$ cat src/rtl/sifive_datatap_capture.sv
// Ready/valid tap capture into a circular pre/post-trigger buffer, drained in order over a readout port.
// Optional per-beat timestamps: define SIFIVE_DATATAP_CAPTURE_TIMESTAMP_EN to add the counter and out_ts.
module sifive_datatap_capture #(
    parameter int CH        = 2,
    parameter int PAYLOAD_W = 32,
    parameter int DEPTH     = 16,
    parameter int TS_W      = 16
) (
    input  logic                                   clock,
    input  logic                                   reset_n,
    input  logic [CH-1:0]                          tap_valid,
    input  logic [CH-1:0]                          tap_ready,
    input  logic [CH*PAYLOAD_W-1:0]                tap_payload,
    input  logic                                   tap_gate,
    input  logic                                   ctl_arm,
    input  logic                                   ctl_clear,
    input  logic [CH-1:0]                          ctl_trig_ch_mask,
    input  logic [PAYLOAD_W-1:0]                   ctl_trig_match,
    input  logic [PAYLOAD_W-1:0]                   ctl_trig_mask,
    input  logic [$clog2(DEPTH)-1:0]               ctl_post_cnt,
    output logic [1:0]                             status_state,
    output logic                                   status_wrapped,
    output logic [7:0]                             status_drops,
    output logic                                   out_valid,
    input  logic                                   out_ready,
    output logic [((CH > 1) ? $clog2(CH) : 1)-1:0] out_ch,
    output logic [PAYLOAD_W-1:0]                   out_payload,
`ifdef SIFIVE_DATATAP_CAPTURE_TIMESTAMP_EN
    output logic [TS_W-1:0]                        out_ts,
`endif
    output logic                                   out_last
);

    localparam int AW = $clog2(DEPTH);
    localparam int CW = (CH > 1) ? $clog2(CH) : 1;

    if (CH < 1 || CH > 8 || DEPTH < 4 || (DEPTH & (DEPTH - 1)) != 0 || TS_W < 1) begin : g_bad_cfg
        $error("sifive_datatap_capture: unsupported parameter set");
    end

    typedef enum logic [1:0] {
        S_IDLE  = 2'd0,
        S_ARMED = 2'd1,
        S_POST  = 2'd2,
        S_DONE  = 2'd3
    } state_t;

    state_t          state;
    logic [AW-1:0]   wr_ptr;
    logic [AW-1:0]   rd_ptr;
    logic [AW-1:0]   post_cnt;
    logic [AW:0]     remain;

    logic [CH-1:0]        fire;
    logic [3:0]           n_fire;
    logic [CW-1:0]        win_ch;
    logic [PAYLOAD_W-1:0] win_pl;
    logic                 any_fire;
    logic                 capture;
    logic                 trig;
    logic [8:0]           drops_sum;
    logic [7:0]           drops_nxt;

    logic [AW-1:0]   drain_start;
    logic [AW:0]     drain_cnt;
    logic            drain_load;
    logic            drain_adv;
    logic [AW-1:0]   rd_sel;

    logic [CW-1:0]        mem_ch [DEPTH];
    logic [PAYLOAD_W-1:0] mem_pl [DEPTH];

    assign status_state = state;

    // Descending scan leaves the lowest-index firing channel as the winner.
    always_comb begin
        fire   = tap_valid & tap_ready & {CH{tap_gate}};
        win_ch = '0;
        n_fire = '0;
        for (int c = CH - 1; c >= 0; c--) begin
            if (fire[c]) win_ch = CW'(c);
        end
        for (int c = 0; c < CH; c++) begin
            n_fire = n_fire + 4'(fire[c]);
        end
    end

    assign any_fire  = |fire;
    assign win_pl    = tap_payload[win_ch*PAYLOAD_W +: PAYLOAD_W];
    assign capture   = any_fire & ((state == S_ARMED) | (state == S_POST));
    assign trig      = ctl_trig_ch_mask[win_ch] &
                       ((win_pl & ctl_trig_mask) == (ctl_trig_match & ctl_trig_mask));
    assign drops_sum = {1'b0, status_drops} + 9'(n_fire) - 9'd1;
    assign drops_nxt = drops_sum[8] ? 8'hFF : drops_sum[7:0];

    // Once wrapped, the oldest surviving entry sits at the write pointer.
    assign drain_start = status_wrapped ? wr_ptr : '0;
    assign drain_cnt   = status_wrapped ? {1'b1, {AW{1'b0}}} : {1'b0, wr_ptr};
    assign drain_load  = (state == S_DONE) & ~out_valid & ~ctl_clear;
    assign drain_adv   = (state == S_DONE) & out_valid & out_ready & ~out_last & ~ctl_clear;
    assign rd_sel      = drain_load ? drain_start : rd_ptr + 1'b1;

    always_ff @(posedge clock) begin
        if (capture) begin
            mem_ch[wr_ptr] <= win_ch;
            mem_pl[wr_ptr] <= win_pl;
        end
    end

    always_ff @(posedge clock or negedge reset_n) begin
        if (!reset_n) begin
            state          <= S_IDLE;
            wr_ptr         <= '0;
            rd_ptr         <= '0;
            post_cnt       <= '0;
            remain         <= '0;
            status_wrapped <= 1'b0;
            status_drops   <= '0;
            out_valid      <= 1'b0;
            out_last       <= 1'b0;
        end else if (ctl_clear) begin
            state          <= S_IDLE;
            wr_ptr         <= '0;
            rd_ptr         <= '0;
            post_cnt       <= '0;
            remain         <= '0;
            status_wrapped <= 1'b0;
            status_drops   <= '0;
            out_valid      <= 1'b0;
            out_last       <= 1'b0;
        end else begin
            case (state)
                S_IDLE: begin
                    if (ctl_arm) begin
                        state          <= S_ARMED;
                        wr_ptr         <= '0;
                        rd_ptr         <= '0;
                        status_wrapped <= 1'b0;
                        status_drops   <= '0;
                    end
                end
                S_ARMED, S_POST: begin
                    if (capture) begin
                        status_drops <= drops_nxt;
                        wr_ptr       <= wr_ptr + 1'b1;
                        if (wr_ptr == AW'(DEPTH - 1)) status_wrapped <= 1'b1;
                        if (state == S_ARMED) begin
                            if (trig) begin
                                post_cnt <= ctl_post_cnt;
                                state    <= (ctl_post_cnt == '0) ? S_DONE : S_POST;
                            end
                        end else begin
                            post_cnt <= post_cnt - 1'b1;
                            if (post_cnt == AW'(1)) state <= S_DONE;
                        end
                    end
                end
                S_DONE: begin
                    if (drain_load) begin
                        rd_ptr    <= rd_sel;
                        remain    <= drain_cnt;
                        out_valid <= 1'b1;
                        out_last  <= (drain_cnt == (AW+1)'(1));
                    end else if (drain_adv) begin
                        rd_ptr   <= rd_sel;
                        remain   <= remain - 1'b1;
                        out_last <= (remain == (AW+1)'(2));
                    end else if (out_valid && out_ready && out_last) begin
                        state     <= S_IDLE;
                        out_valid <= 1'b0;
                        out_last  <= 1'b0;
                    end
                end
                default: state <= S_IDLE;
            endcase
        end
    end

    // Output entry is registered so it stays put while the backend stalls.
    always_ff @(posedge clock or negedge reset_n) begin
        if (!reset_n) begin
            out_ch      <= '0;
            out_payload <= '0;
        end else if (drain_load || drain_adv) begin
            out_ch      <= mem_ch[rd_sel];
            out_payload <= mem_pl[rd_sel];
        end
    end

`ifdef SIFIVE_DATATAP_CAPTURE_TIMESTAMP_EN
    logic [TS_W-1:0] ts_cnt;
    logic [TS_W-1:0] mem_ts [DEPTH];

    always_ff @(posedge clock or negedge reset_n) begin
        if (!reset_n) ts_cnt <= '0;
        else          ts_cnt <= ts_cnt + 1'b1;
    end

    always_ff @(posedge clock) begin
        if (capture) mem_ts[wr_ptr] <= ts_cnt;
    end

    always_ff @(posedge clock or negedge reset_n) begin
        if (!reset_n)                     out_ts <= '0;
        else if (drain_load || drain_adv) out_ts <= mem_ts[rd_sel];
    end
`endif

endmodule

$ cat config.mk
export PLATFORM = ihp-sg13g2
export DESIGN_NAME = sifive_datatap_capture
export DESIGN_NICKNAME = d
export VERILOG_FILES = /design/src/rtl/sifive_datatap_capture.sv
export SDC_FILE = /design/constraint.sdc
export NUM_CORES = 1
export LEC_CHECK = 0
export BUFFER_PORTS_ARGS = -buffer_cell sg13g2_buf_2
export CAP_MARGIN = 20
export CORE_ASPECT_RATIO = 1.1
export CORE_UTILIZATION = 45
export CTS_CLUSTER_DIAMETER = 30
export DETAILED_ROUTE_END_ITERATION = 10
export PLACE_DENSITY = 0.63
export SETUP_SLACK_MARGIN = 0.3
export SLEW_MARGIN = 10
export SYNTH_ARGS = -nofsm -noshare
export SYNTH_HDL_FRONTEND = slang
export SYNTH_SLANG_ARGS = --single-unit
$ cat constraint.sdc
create_clock -name clock -period 1.7 [get_ports clock]
set_input_delay 0.085 -clock clock [delete_from_list [all_inputs] [get_ports clock]]
set_output_delay 0.085 -clock clock [all_outputs]
set_load 0.005 [all_outputs]
* Word-level counts from Yosys, hierarchy flattened *
Memory sizes are Yosys's and may differ from the RTL's. A register that Yosys moved wholly into a read port is not among the register bits.
Index checks and enable logic that the tools add are counted.

word-level totals
  flip-flop bits (word level) = 30
  bits in writable memories = 528
  input port bits = 144
  output and inout port bits = 46
  logic and storage cells = 136
  memories = 2

operators by class
  add/sub/neg operators = 7
  order comparisons = 1
  eq/ne operators = 19
  shift operators = 1
  muxes and demuxes = 56
  bitwise operators = 16
  reduce and logical (&&, ||, !) cells = 25

memories
  name    words  bits a word  read ports  clocked after memory_dff  wr ports  line  RTL
  mem_pl  16     32           1           1                         1         71    logic [PAYLOAD_W-1:0] mem_pl [DEPTH];
  mem_ch  16     1            1           1                         1         70    logic [CW-1:0] mem_ch [DEPTH];

operators with widths
  kind                   count
  $and A32 B32 Y32       2
  $shiftx A64 B7 Y32     1
  $mux W4                13
  $eq A32 B32 Y1         1
  $mux W8                4
  $mux W5                5
  $ne A3 B3 Y1 const B   7
  $mux W1                20
  $mux W2                9
  $pmux W4 S2            2
  $pmux W8 S2            1
  $ne A4 B4 Y1 const B   3
  $reduce_and A3 Y1      4
  $reduce_bool A3 Y1     4
  $add A8 B2 Y9          1
  $sub A9 B1 Y9 const B  1
  $add A4 B1 Y4 const B  2
  $and A1 B1 Y1          8
  $reduce_and A7 Y1      1
  $pmux W2 S3            1
  $reduce_bool A2 Y1     3
  $eq A5 B1 Y1 const B   1
  $eq A5 B2 Y1 const B   1
  $sub A5 B1 Y5 const B  1
  other kinds (21)       29

* Logic depth before layout (Yosys ltp) *
Gate-level depths: netlist (run 1).

  depth after elaboration = 13
  depth in mapped cells = 14
  gate-level depth less buffers = 8

* Least setup slack after synthesis (run 1) *
OpenSTA, ideal clock, no wires.

  path kind = register -> register
  start = register state[1], in the netlist status_state[1]
  end = register out_payload[16], read port of mem_pl
  library setup time = 122 ps
  arrival = 1640 ps
  required time = 1578 ps
  path slack = -62 ps
  stages on the path, launching flop included = 13
  buffers on the path = 5
  clock period less this slack = 1762 ps
  path through = dfrbpq_1 -> buf_2 -> nand3b_1 -> buf_2 -> nor2_2 -> and3_1 -> a21o_1 -> buf_8 -> buf_4 -> buf_8 -> mux4_1 -> mux4_1 -> mux2_1

between the ends
  longest elaborated chain between the ends = 6

ends and longest elaborated chain
  what                         line     RTL
  from (decl)                  48       state_t state;
  from (signal assigned)       150      state <= (ctl_post_cnt == '0) ? S_DONE : S_POST;
  $eq A2 B2 Y1 *               99, 100
  $and A1 B1 Y1 (4 in series)  100      assign drain_adv = (state == S_DONE) & out_valid & out_ready & ~out_last & ~ctl_clear;
  $logic_or A1 B1 Y1           184      end else if (drain_load || drain_adv) begin
  to (decl)                    27       output logic [PAYLOAD_W-1:0] out_payload,

Mark *: on every way between the ends. The rest lies on a longest branch, timed or not.
A chain may end at the register's enable or synchronous reset.

* Worst setup path in the final report (run 1) *
  start = register state[0], in the netlist status_state[0]
  end = register out_payload[16], read port of mem_pl

Same word-level chain as after synthesis.

==> impl_results.md, run 1 <==
- GP Congestion: about 0.52
- Post-synth top area cell: dfrbpq_1
- First-pass GRT wire length: approximately 190,000 um
- Final worst path period share: 1.01
- Flops & latches, synth: between 500 and 600
- Final WS setup: -22.1 ps
- Final WL: about 140,000 um
- Final setup fails: 1
- Tapcells: 0
- Most frequent cells after synthesis: dfrbpq_1, nand2_1, o21ai_1, nor2_1, buf_1
- Share of cells above drive strength 1: 0.269
- Height of the chip: approximately 390 um
- Slew at the pin closest to its max-slew limit: between 400 and 500 ps
- Count leader, synth: dfrbpq_1
- Via density: between 6 and 7
- Sinks on Clock Net: just under 600
- Final Instance Area: approximately 80,000 um^2
- Dpl hpwl: about 90,000 um
- Vias in the first global route: between 20,000 and 30,000
- Leakage: slightly above 3 uW
- Peak supply drop: just over 0.01 V
- Class of the most critical setup path: flip-flop to flip-flop
- Row cnt: 93
- Net Switching: approximately 8000 uW
- Post-synth cell types: 36
- Largest net degree at the start of global routing: 17
- Post-synthesis instance total: 2,733
- Clock skew: between 10 and 15 ps
- Die Wd: 359 um
- DRC errors left: 0
- Core Util, Final: 0.695
- Part of the power in combinational logic: 0.039
- Max-fanout violation count: 1
- Startpoint types: flip-flop
- Vias: 25,200
- Most used DFF post-synth: dfrbpq_1
- Final ANT Viol Nets: 0
- CP Capture Type: flip-flop
- Fin. Hold Viols: 0
- Layout Cells excl Fill: 4,068
- Avg Cell Area, Syn: ~19 um^2
- Main area contributors after synthesis: dfrbpq_1, mux4_1, o21ai_1
- CTS tree: built
- Placed Area: between 60,000 and 70,000 um^2
- Crit-path max FO: 7
- Total CTS buffers: 203
- Clock root cell: buf_16
- Fin. max-slew vios: 0
- IO Count: 190
- WP data arrival: roughly 2000 ps
- Pint: 39,400 uW
- Layout area overhead: 52.0%
- DP Cell Count: roughly 3,600
- Sequential power share: 0.417
- WL/cell: 33.4 um
- Sw frac: 0.168
- Min Tclk post-route: between 1500 and 2000 ps
- Worst EP required: 1980 ps
- Max_cap viols: 0
- Ant. Diodes: 0
- Initial Utilization: 0.457
- Outcome: finished with violations
- Post-synth top area share: 0.557
- Worst hold path type: input port to flip-flop
- Slew margin rel.: 0.833
- 1st-iter DRT viols: 1,795
- Clock Latency Late Sink: 410 ps
- Post-Syn Area: 52,000 um^2
- Fmax: 0.581 GHz
- Failing checks: fanout limit, setup timing
- Register area share after synthesis: 0.557
- Synth warn: 1
- Drt first pass iters: 5
- Unrepaired setup endpoints after global routing: true
- Clock Tree Buf Depth: 4
- Port Buf Inserts: around 190
- Antenna violations before repair: 0
- H-tree Lvls: 5
- Power, Total: 47,400 uW
- Clock share of power: 0.544
- GRT Util Overall: 0.117
- Final Net Count: 4,106
- Worst-path clk slew: 20 ps
- PwrDens: about 600 nW/um^2
- Core Area: around 110,000 um^2
- GR Overflow Total: 0
- Die area: about 140,000 um^2
==> power groups by stage <==
stage,Clock (uW),Combinational (uW),Sequential [uW]
finish,25800,1830,19800
global route,26500,2000,19800
CTS,25700,1690,19800
detailed placement,0,1580,19900
global placement,0,1540,19900
floorplan,0,1020,19800
==> stage by stage <==
step	setup WS (ps)	setup TNS (ps)	hold WS [ps]
final	-22.1	-22.1	51.7
after global routing	-122	-2070	-5.84
after CTS	17.6	0	12.3
after detailed placement	-148	-2810	275
after global placement	-146	-2470	271
after floorplan	81.9	0	182
==> what timing repair did <==
item                                   4_1_cts  5_1_grt
hold buffers                                 9        0
gates resized for setup                    473      249
setup endpoints to repair                  551      569
setup buffers                              100       47
pin swaps                                   38       41
endpoints found under the hold margin       12        0
==> layout make-up <==
cell class / count / area, um^2
multi-input combinational: 1835 / 21500
clock inverter: 77 / 510
timing repair buffer: 783 / 14100
sequential: 591 / 29000
tie: 528 / 3830
inverter: 20 / 109
clock buffer: 234 / 10100
fill: 4534 / 34600
==> layout by cell type (no fill, tap or decap), types with 19 or more instances in the layout <==
cell and count:
mux4_1 133, xor2_1 36, nand3b_1 31, o21ai_1 466
buf_8 162, nor3_1 22, buf_2 256, tiehi 528
a21oi_2 49, nor2b_1 25, nand2_2 54, buf_4 43
nor2_1 117, nand3_1 19, mux2_1 74, nor2_2 98
nor3_2 30, buf_16 348, buf_1 199, nand2_1 434
and2_1 35, inv_1 57, a22oi_1 23, inv_2 35
dfrbpq_1 589, a21oi_1 110
==> state kept, by name (all words and copies together) (netlist names) <==
signal / cells
wr_ptr: 4
mem_pl: 512
out_last: 1
mem_ch: 16
remain: 5
out_valid: 1
status_state: 2
status_wrapped: 1
out_ch: 1
rd_ptr: 4
post_cnt: 4
out_payload: 32
status_drops: 8
==> worst paths after layout <==
check	start	end	slack, ps	cells after the start
worst max-delay path	status_state[0]	out_payload[16]	-20	10
worst min-delay path	tap_payload[18]	mem_pl[6][18]	50	3
worst max register to register	status_state[0]	out_payload[16]	-20	10
worst min register to register	mem_pl[1][30]	mem_pl[1][30]	280	2
max in group asynchronous	reset_n	remain[0]	780	5
min in group asynchronous	reset_n	out_payload[29]	360	2
==> per-layer routing <==
metal   vias up  GRT usage  routed length [um]
Metal5        -   0.000808                 252
Metal4       17    0.00659                8000
Metal3      937      0.177               53600
Metal2    12100      0.295               73900
Metal1    12200          -                   -
==> kinds of logic (layout without fill, tap and decap cells) <==
group | after synthesis | in the layout | share of synthesized area
compound gates | 663 | 663 | 0.118
other cells | 1 | 528 | 0.000140
flops | 591 | 591 | 0.557
mux | 208 | 208 | 0.124
buf+inv | 306 | 1114 | 0.0491
xor+xnor | 43 | 43 | 0.0120
simple gates | 921 | 921 | 0.141
==> critical path: stages, from the launching register on <==
cell	delay, ps
dfrbpq_2	190
nand3b_1	100
buf_4	110
or2_1	140
a21oi_1	110
a21o_2	160
buf_16	120
buf_1	150
mux4_1	180
mux4_1	210
mux2_1	120
(Power assumes the default switching activity.)
==> run 2: changes to the inputs <==
TNS_END_PERCENT = 10   (was not set)
==> impl_results.md, run 2 (synthesized netlist as in run 1, its figures left out) <==
- GP Congestion: around 0.5
- Worst-path clk slew: around 20 ps
- Max-fanout violation count: 1
- Slew margin rel.: 0.758
- Final ANT Viol Nets: 0
- Max stage delay cell, worst path: mux4_1
- WL Metal3: 51,100 um
- Vias in the first global route: 24,300
- Max reg flops: around 510
- HP Start: ctl_post_cnt[1]
- Tapcells: 0
- Cell family with most CP delay: simple AND/OR/NAND/NOR gates
- GR Overflow Total: 0
- Fillers: roughly 5,300
- Most flops, register: mem_pl
- Fin. Hold Viols: 0
- Sequential power share: 0.418
- DRC errors left: 0
- Max stage delay on crit path: about 210 ps
- Pint: around 39,000 uW
- Die Wd: 359 um
- Unrepaired setup endpoints after global routing: true
- Hold path cells: 5
- GRT Util Overall: 0.113
- Fin. max-slew vios: 0
- Biggest regs: mem_pl (512), out_payload (32), mem_ch (16)
- IO Count: between 150 and 200
- Port Buf Inserts: 189
- Clock Tree Buf Depth: 4
- Final worst path period share: 0.963
- Core Area: ~110,000 um^2
- Class of the most critical setup path: flip-flop to flip-flop
- Min Tclk post-route: 1640 ps
- Dpl hpwl: 92,000 um
- Metal2 WL: ~68,000 um
- H-tree Lvls: 5
- Clock skew: around 14 ps
- Total CTS buffers: between 200 and 250
- Outcome: finished with violations
- Share of cells above drive strength 1: 0.204
- Final WL: about 120,000 um
- Height of the chip: approximately 390 um
- Via density: ~6.0
- Worst reg2reg endpoint: out_payload[18]
- FF-to-FF path depth: 12
- Sinks on Clock Net: between 500 and 600
- Fmax: ~0.61 GHz
- CP Cell Sequence: nand3b_1, buf_4, nor2_2, and3_1, a21o_2, buf_16, buf_16, buf_16, mux4_1, mux2_1, nor2_2, nor3_2
- WP data arrival: about 1900 ps
- WL Metal4: around 4500 um
- Power, Total: between 40,000 and 50,000 uW
- Worst Hold End: post_cnt[1]
- Most frequent CP cell: buf_16
- Drt first pass iters: 5
- Failing checks: fanout limit
- Slew at the pin closest to its max-slew limit: 606 ps
- Reg2reg start: status_state[0]
- CTS tree: built
- Die area: approximately 140,000 um^2
- Clock root cell: buf_16
- First-pass GRT wire length: 184,000 um
- R2R Setup Slk: approximately 63 ps
- Max_cap viols: 0
- Worst hold path type: input port to flip-flop
- Largest net degree at the start of global routing: 17
- Part of the power in combinational logic: 0.035
- CP Capture Type: flip-flop
- Peak supply drop: roughly 0.023 V
- Final setup fails: 0
- Vias: 23,800
- Clock share of power: 0.546
- Ant. Diodes: 0
- Sw frac: 0.165
- Leakage: roughly 3.2 uW
- 1st-iter DRT viols: approximately 1,400
- Row cnt: between 90 and 100
- Final Net Count: 4,006
- Clock Latency Late Sink: approximately 400 ps
- Initial Utilization: 0.457
- Crit path buf inv count: 4
- Final hold slack: approximately 60 ps
- Net Switching: 7800 uW
- PwrDens: approximately 650 nW/um^2
- WL/cell: 31.0 um
- Most frequent cells in the layout: dfrbpq_1, tiehi, nand2_1
- Highest metal used: Metal4
- Antenna violations before repair: 0
- Startpoint types: flip-flop
- Layout area overhead: 39.2%
- Crit-path max FO: 7
- Most common cell after layout, fill and taps aside: dfrbpq_1
- Worst EP required: slightly below 2000 ps
## run 2: cell types whose count changed in the layout (fill, tap and decap cells not counted), moves of 13 or more
cell,before,now
a21oi_1,110,159
nand2_1,434,477
buf_4,43,75
nor2_2,98,20
buf_2,256,288
buf_8,162,109
a21oi_2,49,0
nor3_2,30,17
nor3_1,22,35
buf_16,348,228
nor2_1,117,195
nand2_2,54,11
## run 2: power by group through the flow
stage / sequential, uW / clock (uW) / combinational (uW)
3_3_place_gp: 19900 / 0 / 1550
5_1_grt: 19800 / 26600 / 1840
6_report: 19800 / 25800 / 1670
3_5_place_dp: 19900 / 0 / 1590
2_1_floorplan: 19800 / 0 / 1020
4_1_cts: 19800 / 25900 / 1620
## run 2: stage by stage
stage / util / instances / TNS [ps] / worst slack (ps) / instance area [um^2]
final: 0.637 / 3974 / 0 / 63.0 / 72400
after CTS: 0.631 / 3956 / 0 / 34.8 / 71700
after detailed placement: 0.532 / 3625 / -569 / -48.5 / 60600
after floorplan: - / 3260 / 0 / 81.9 / 56000
after global placement: 0.532 / 3625 / -74.7 / -28.0 / 60600
after global routing: 0.637 / 3974 / -210 / -29.6 / 72400
## run 2: final cells by class
| type | instances | area (um^2) | share of cell area |
|---|---|---|---|
| Clock buffer | 234 | 10100 | 0.139 |
| Clock inverter | 86 | 581 | 0.00802 |
| Inverter | 20 | 109 | 0.00150 |
| Multi-Input combinational cell | 1835 | 20700 | 0.286 |
| Sequential cell | 591 | 29000 | 0.400 |
| Tie cell | 528 | 3830 | 0.0529 |
| Timing Repair Buffer | 680 | 8130 | 0.112 |
## run 2: worst min-delay path: cells and delay by family
kind	cells	cell delay [ps]
buf+inv	1	70
compound gates	3	210
simple gates	1	50
## run 2: how the worst max path moves through the flow
stage / from / to / slack (ps) / cells past startpoint
floorplan: status_state[0] / out_payload[16] / 80 / 12
global placement: status_state[0] / out_payload[25] / -30 / 12
detailed placement: status_state[0] / out_payload[27] / -50 / 12
CTS: status_state[1] / out_payload[27] / 30 / 11
global route: status_state[0] / out_payload[27] / -30 / 11
finish: status_state[0] / out_payload[18] / 60 / 12
## run 2: metal layers
metal / GRT usage / vias to the layer above
Metal5: 0 / -
Metal4: 0.00375 / 0
Metal3: 0.173 / 610
Metal2: 0.283 / 11300
Metal1: - / 11900
## run 2: repair_timing
item | CTS | global route
gates cloned | 0 | 0
resized for setup | 44 | 89
setup endpoints to repair | 548 | 578
setup buffers | 7 | 16
pin swaps | 18 | 14
hold buffers | 4 | 2
endpoints found under the hold margin | 5 | 2
==> run 3: changes to the inputs <==
PLACE_DENSITY = 0.6   (was 0.63)
clock period = 2 ns   (was 1.7 ns; I/O delays follow)
==> impl_results.md, run 3 (synthesized netlist as in run 1, its figures left out) <==
- Outcome: finished with violations
- Failing checks: fanout limit
- H-tree Lvls: 5
- Clock Latency Late Sink: between 400 and 500 ps
- Final ANT Viol Nets: 0
- Grt peak-use layer: Metal2
- WP data arrival: ~1900 ps
- Slew margin rel.: 0.795
- GRT Metal2 Usage: 0.267
- Peak supply drop: 0.0239 V
- Vias in the first global route: 23,700
- Most flops, register: mem_pl
- Fin. max-slew vios: 0
- Port Buf Inserts: around 190
- Layout area overhead: 37.0%
- Share of cells above drive strength 1: 0.177
- Unrepaired setup endpoints after global routing: true
- GR Util Metal4: 0.00151
- Max stage delay on crit path: between 150 and 200 ps
- Via density: 5.88
- Final setup fails: 0
- Cell family with most CP delay: buffers and inverters
- Power, Total: between 40,000 and 50,000 uW
- Dpl hpwl: approximately 90,000 um
- Die Wd: roughly 360 um
- Clock root cell: buf_16
- Vias: 23,300
- Clock skew: around 21 ps
- Dpl ws: 67.9 ps
- DRC errors left: 0
- Setup TNS: 0 ps
- Final worst path period share: 0.831
- WL/cell: around 30 um
- Min Tclk post-route: roughly 1700 ps
- Most common cell after layout, fill and taps aside: dfrbpq_1
- Seq. cell area: 29,000 um^2
- Height of the chip: between 300 and 400 um
- Leakage: about 3.3 uW
- Fillers: about 5,400
- Critical path depth in cells: 12
- FF-to-FF path depth: 12
- Worst-path clk slew: 20 ps
- Initial Utilization: 0.457
- GRT Util Overall: 0.109
- CP Capture Type: flip-flop
- Largest net degree at the start of global routing: 17
- Total CTS buffers: between 200 and 250
- CP Cell Sequence: nand3b_1, buf_4, or2_1, a21oi_1, a21o_2, buf_8, buf_2, buf_1, mux4_1, mux2_1, nor2_1, nor3_1
- Max-fanout violation count: 1
- Final WL: about 120,000 um
- Final WS setup: approximately 340 ps
- CTS tree: built
- Worst EP required: 2280 ps
- Sinks on Clock Net: ~590
- Final Net Count: 3,982
- Most frequent cells in the layout: dfrbpq_1, tiehi, nand2_1
- Max_cap viols: 0
- Fmax: 0.602 GHz
- Antenna violations before repair: 0
- Max stage delay cell, worst path: dfrbpq_2
- Crit path buf inv count: 4
- Die area: ~140,000 um^2
- Clock Tree Buf Depth: 4
- GR Overflow Total: 0
- Biggest regs: mem_pl (512), out_payload (32), mem_ch (16)
- 1st-iter DRT viols: 1,222
- Core Area: approximately 110,000 um^2
- Multi-input logic area: about 21,000 um^2
- First-pass GRT wire length: roughly 180,000 um
- Startpoint types: flip-flop
- Crit-path max FO: 8
- Class of the most critical setup path: flip-flop to flip-flop
- Drt first pass iters: 5
- Tapcells: 0
- Slew at the pin closest to its max-slew limit: between 500 and 600 ps
- Worst hold path type: input port to asynchronous set/reset pin
- Fin. Hold Viols: 0
- IO Count: 190
- Max reg flops: ~510
- Core Util, Final: 0.627
- PwrDens: about 580 nW/um^2
- Global Route Metal3 Usage: 0.174
- GP Congestion: slightly below 0.5
- Row cnt: 93
## run 3: cell count changes in the layout (fill, tap and decap cells not counted), moves of 7 or more
cell    delta
buf_16     +7
buf_8     -66
nor2_1     +8
nor2_2     -8
nor3_2    -10
nor3_1    +10
buf_4     -24
buf_1     +70
buf_2     -11
## run 3: layout make-up
class | count | area share
clock inverters | 100 | 0.00975
multi-input cells | 1835 | 0.289
clock buffers | 246 | 0.150
repair buffers | 645 | 0.0892
flip-flops and latches | 591 | 0.406
diodes | 3 | 0.000229
tie cells | 528 | 0.0538
inverters | 20 | 0.00153
## run 3: worst paths after layout
kind / from / endpoint / slack [ps]
worst max-delay path: status_state[1] / out_payload[2] / 340
max in group asynchronous: reset_n / out_payload[2] / 1380
worst min register to register: mem_pl[11][21] / mem_pl[11][21] / 280
min in group clock: tap_payload[48] / mem_pl[7][16] / 60
worst min-delay path: reset_n / rd_ptr[3] / 50
worst max register to register: status_state[1] / out_payload[2] / 340
## run 3: per-layer routing
layer	routed length [um]	vias to the layer above
Metal1	-	11900
Metal2	64100	10900
Metal3	51500	472
Metal4	3360	0
Metal5	0	-
## run 3: report_power, final
group	total, uW	switching [uW]	internal, uW
Clock	23200	5910	17300
Combinational	1360	805	557
Sequential	16800	162	16600
Total	41300	6870	34500
## run 3: timing repair
item / CTS / global route
setup endpoints to repair: 393 / 346
gates resized for setup: 9 / 93
setup buffers: 5 / 11
hold endpoints to repair: 10 / 0
hold buffers: 7 / 0
pin swaps: 3 / 6
## run 3: metrics by stage
stage / instances / instance area, um^2 / hold WS (ps)
finish: 3968 / 71300 / 52.8
global route: 3965 / 71300 / 25.6
detailed placement: 3596 / 59000 / 275
CTS: 3954 / 70500 / 2.44
global placement: 3595 / 58900 / 270
floorplan: 3260 / 55900 / 197
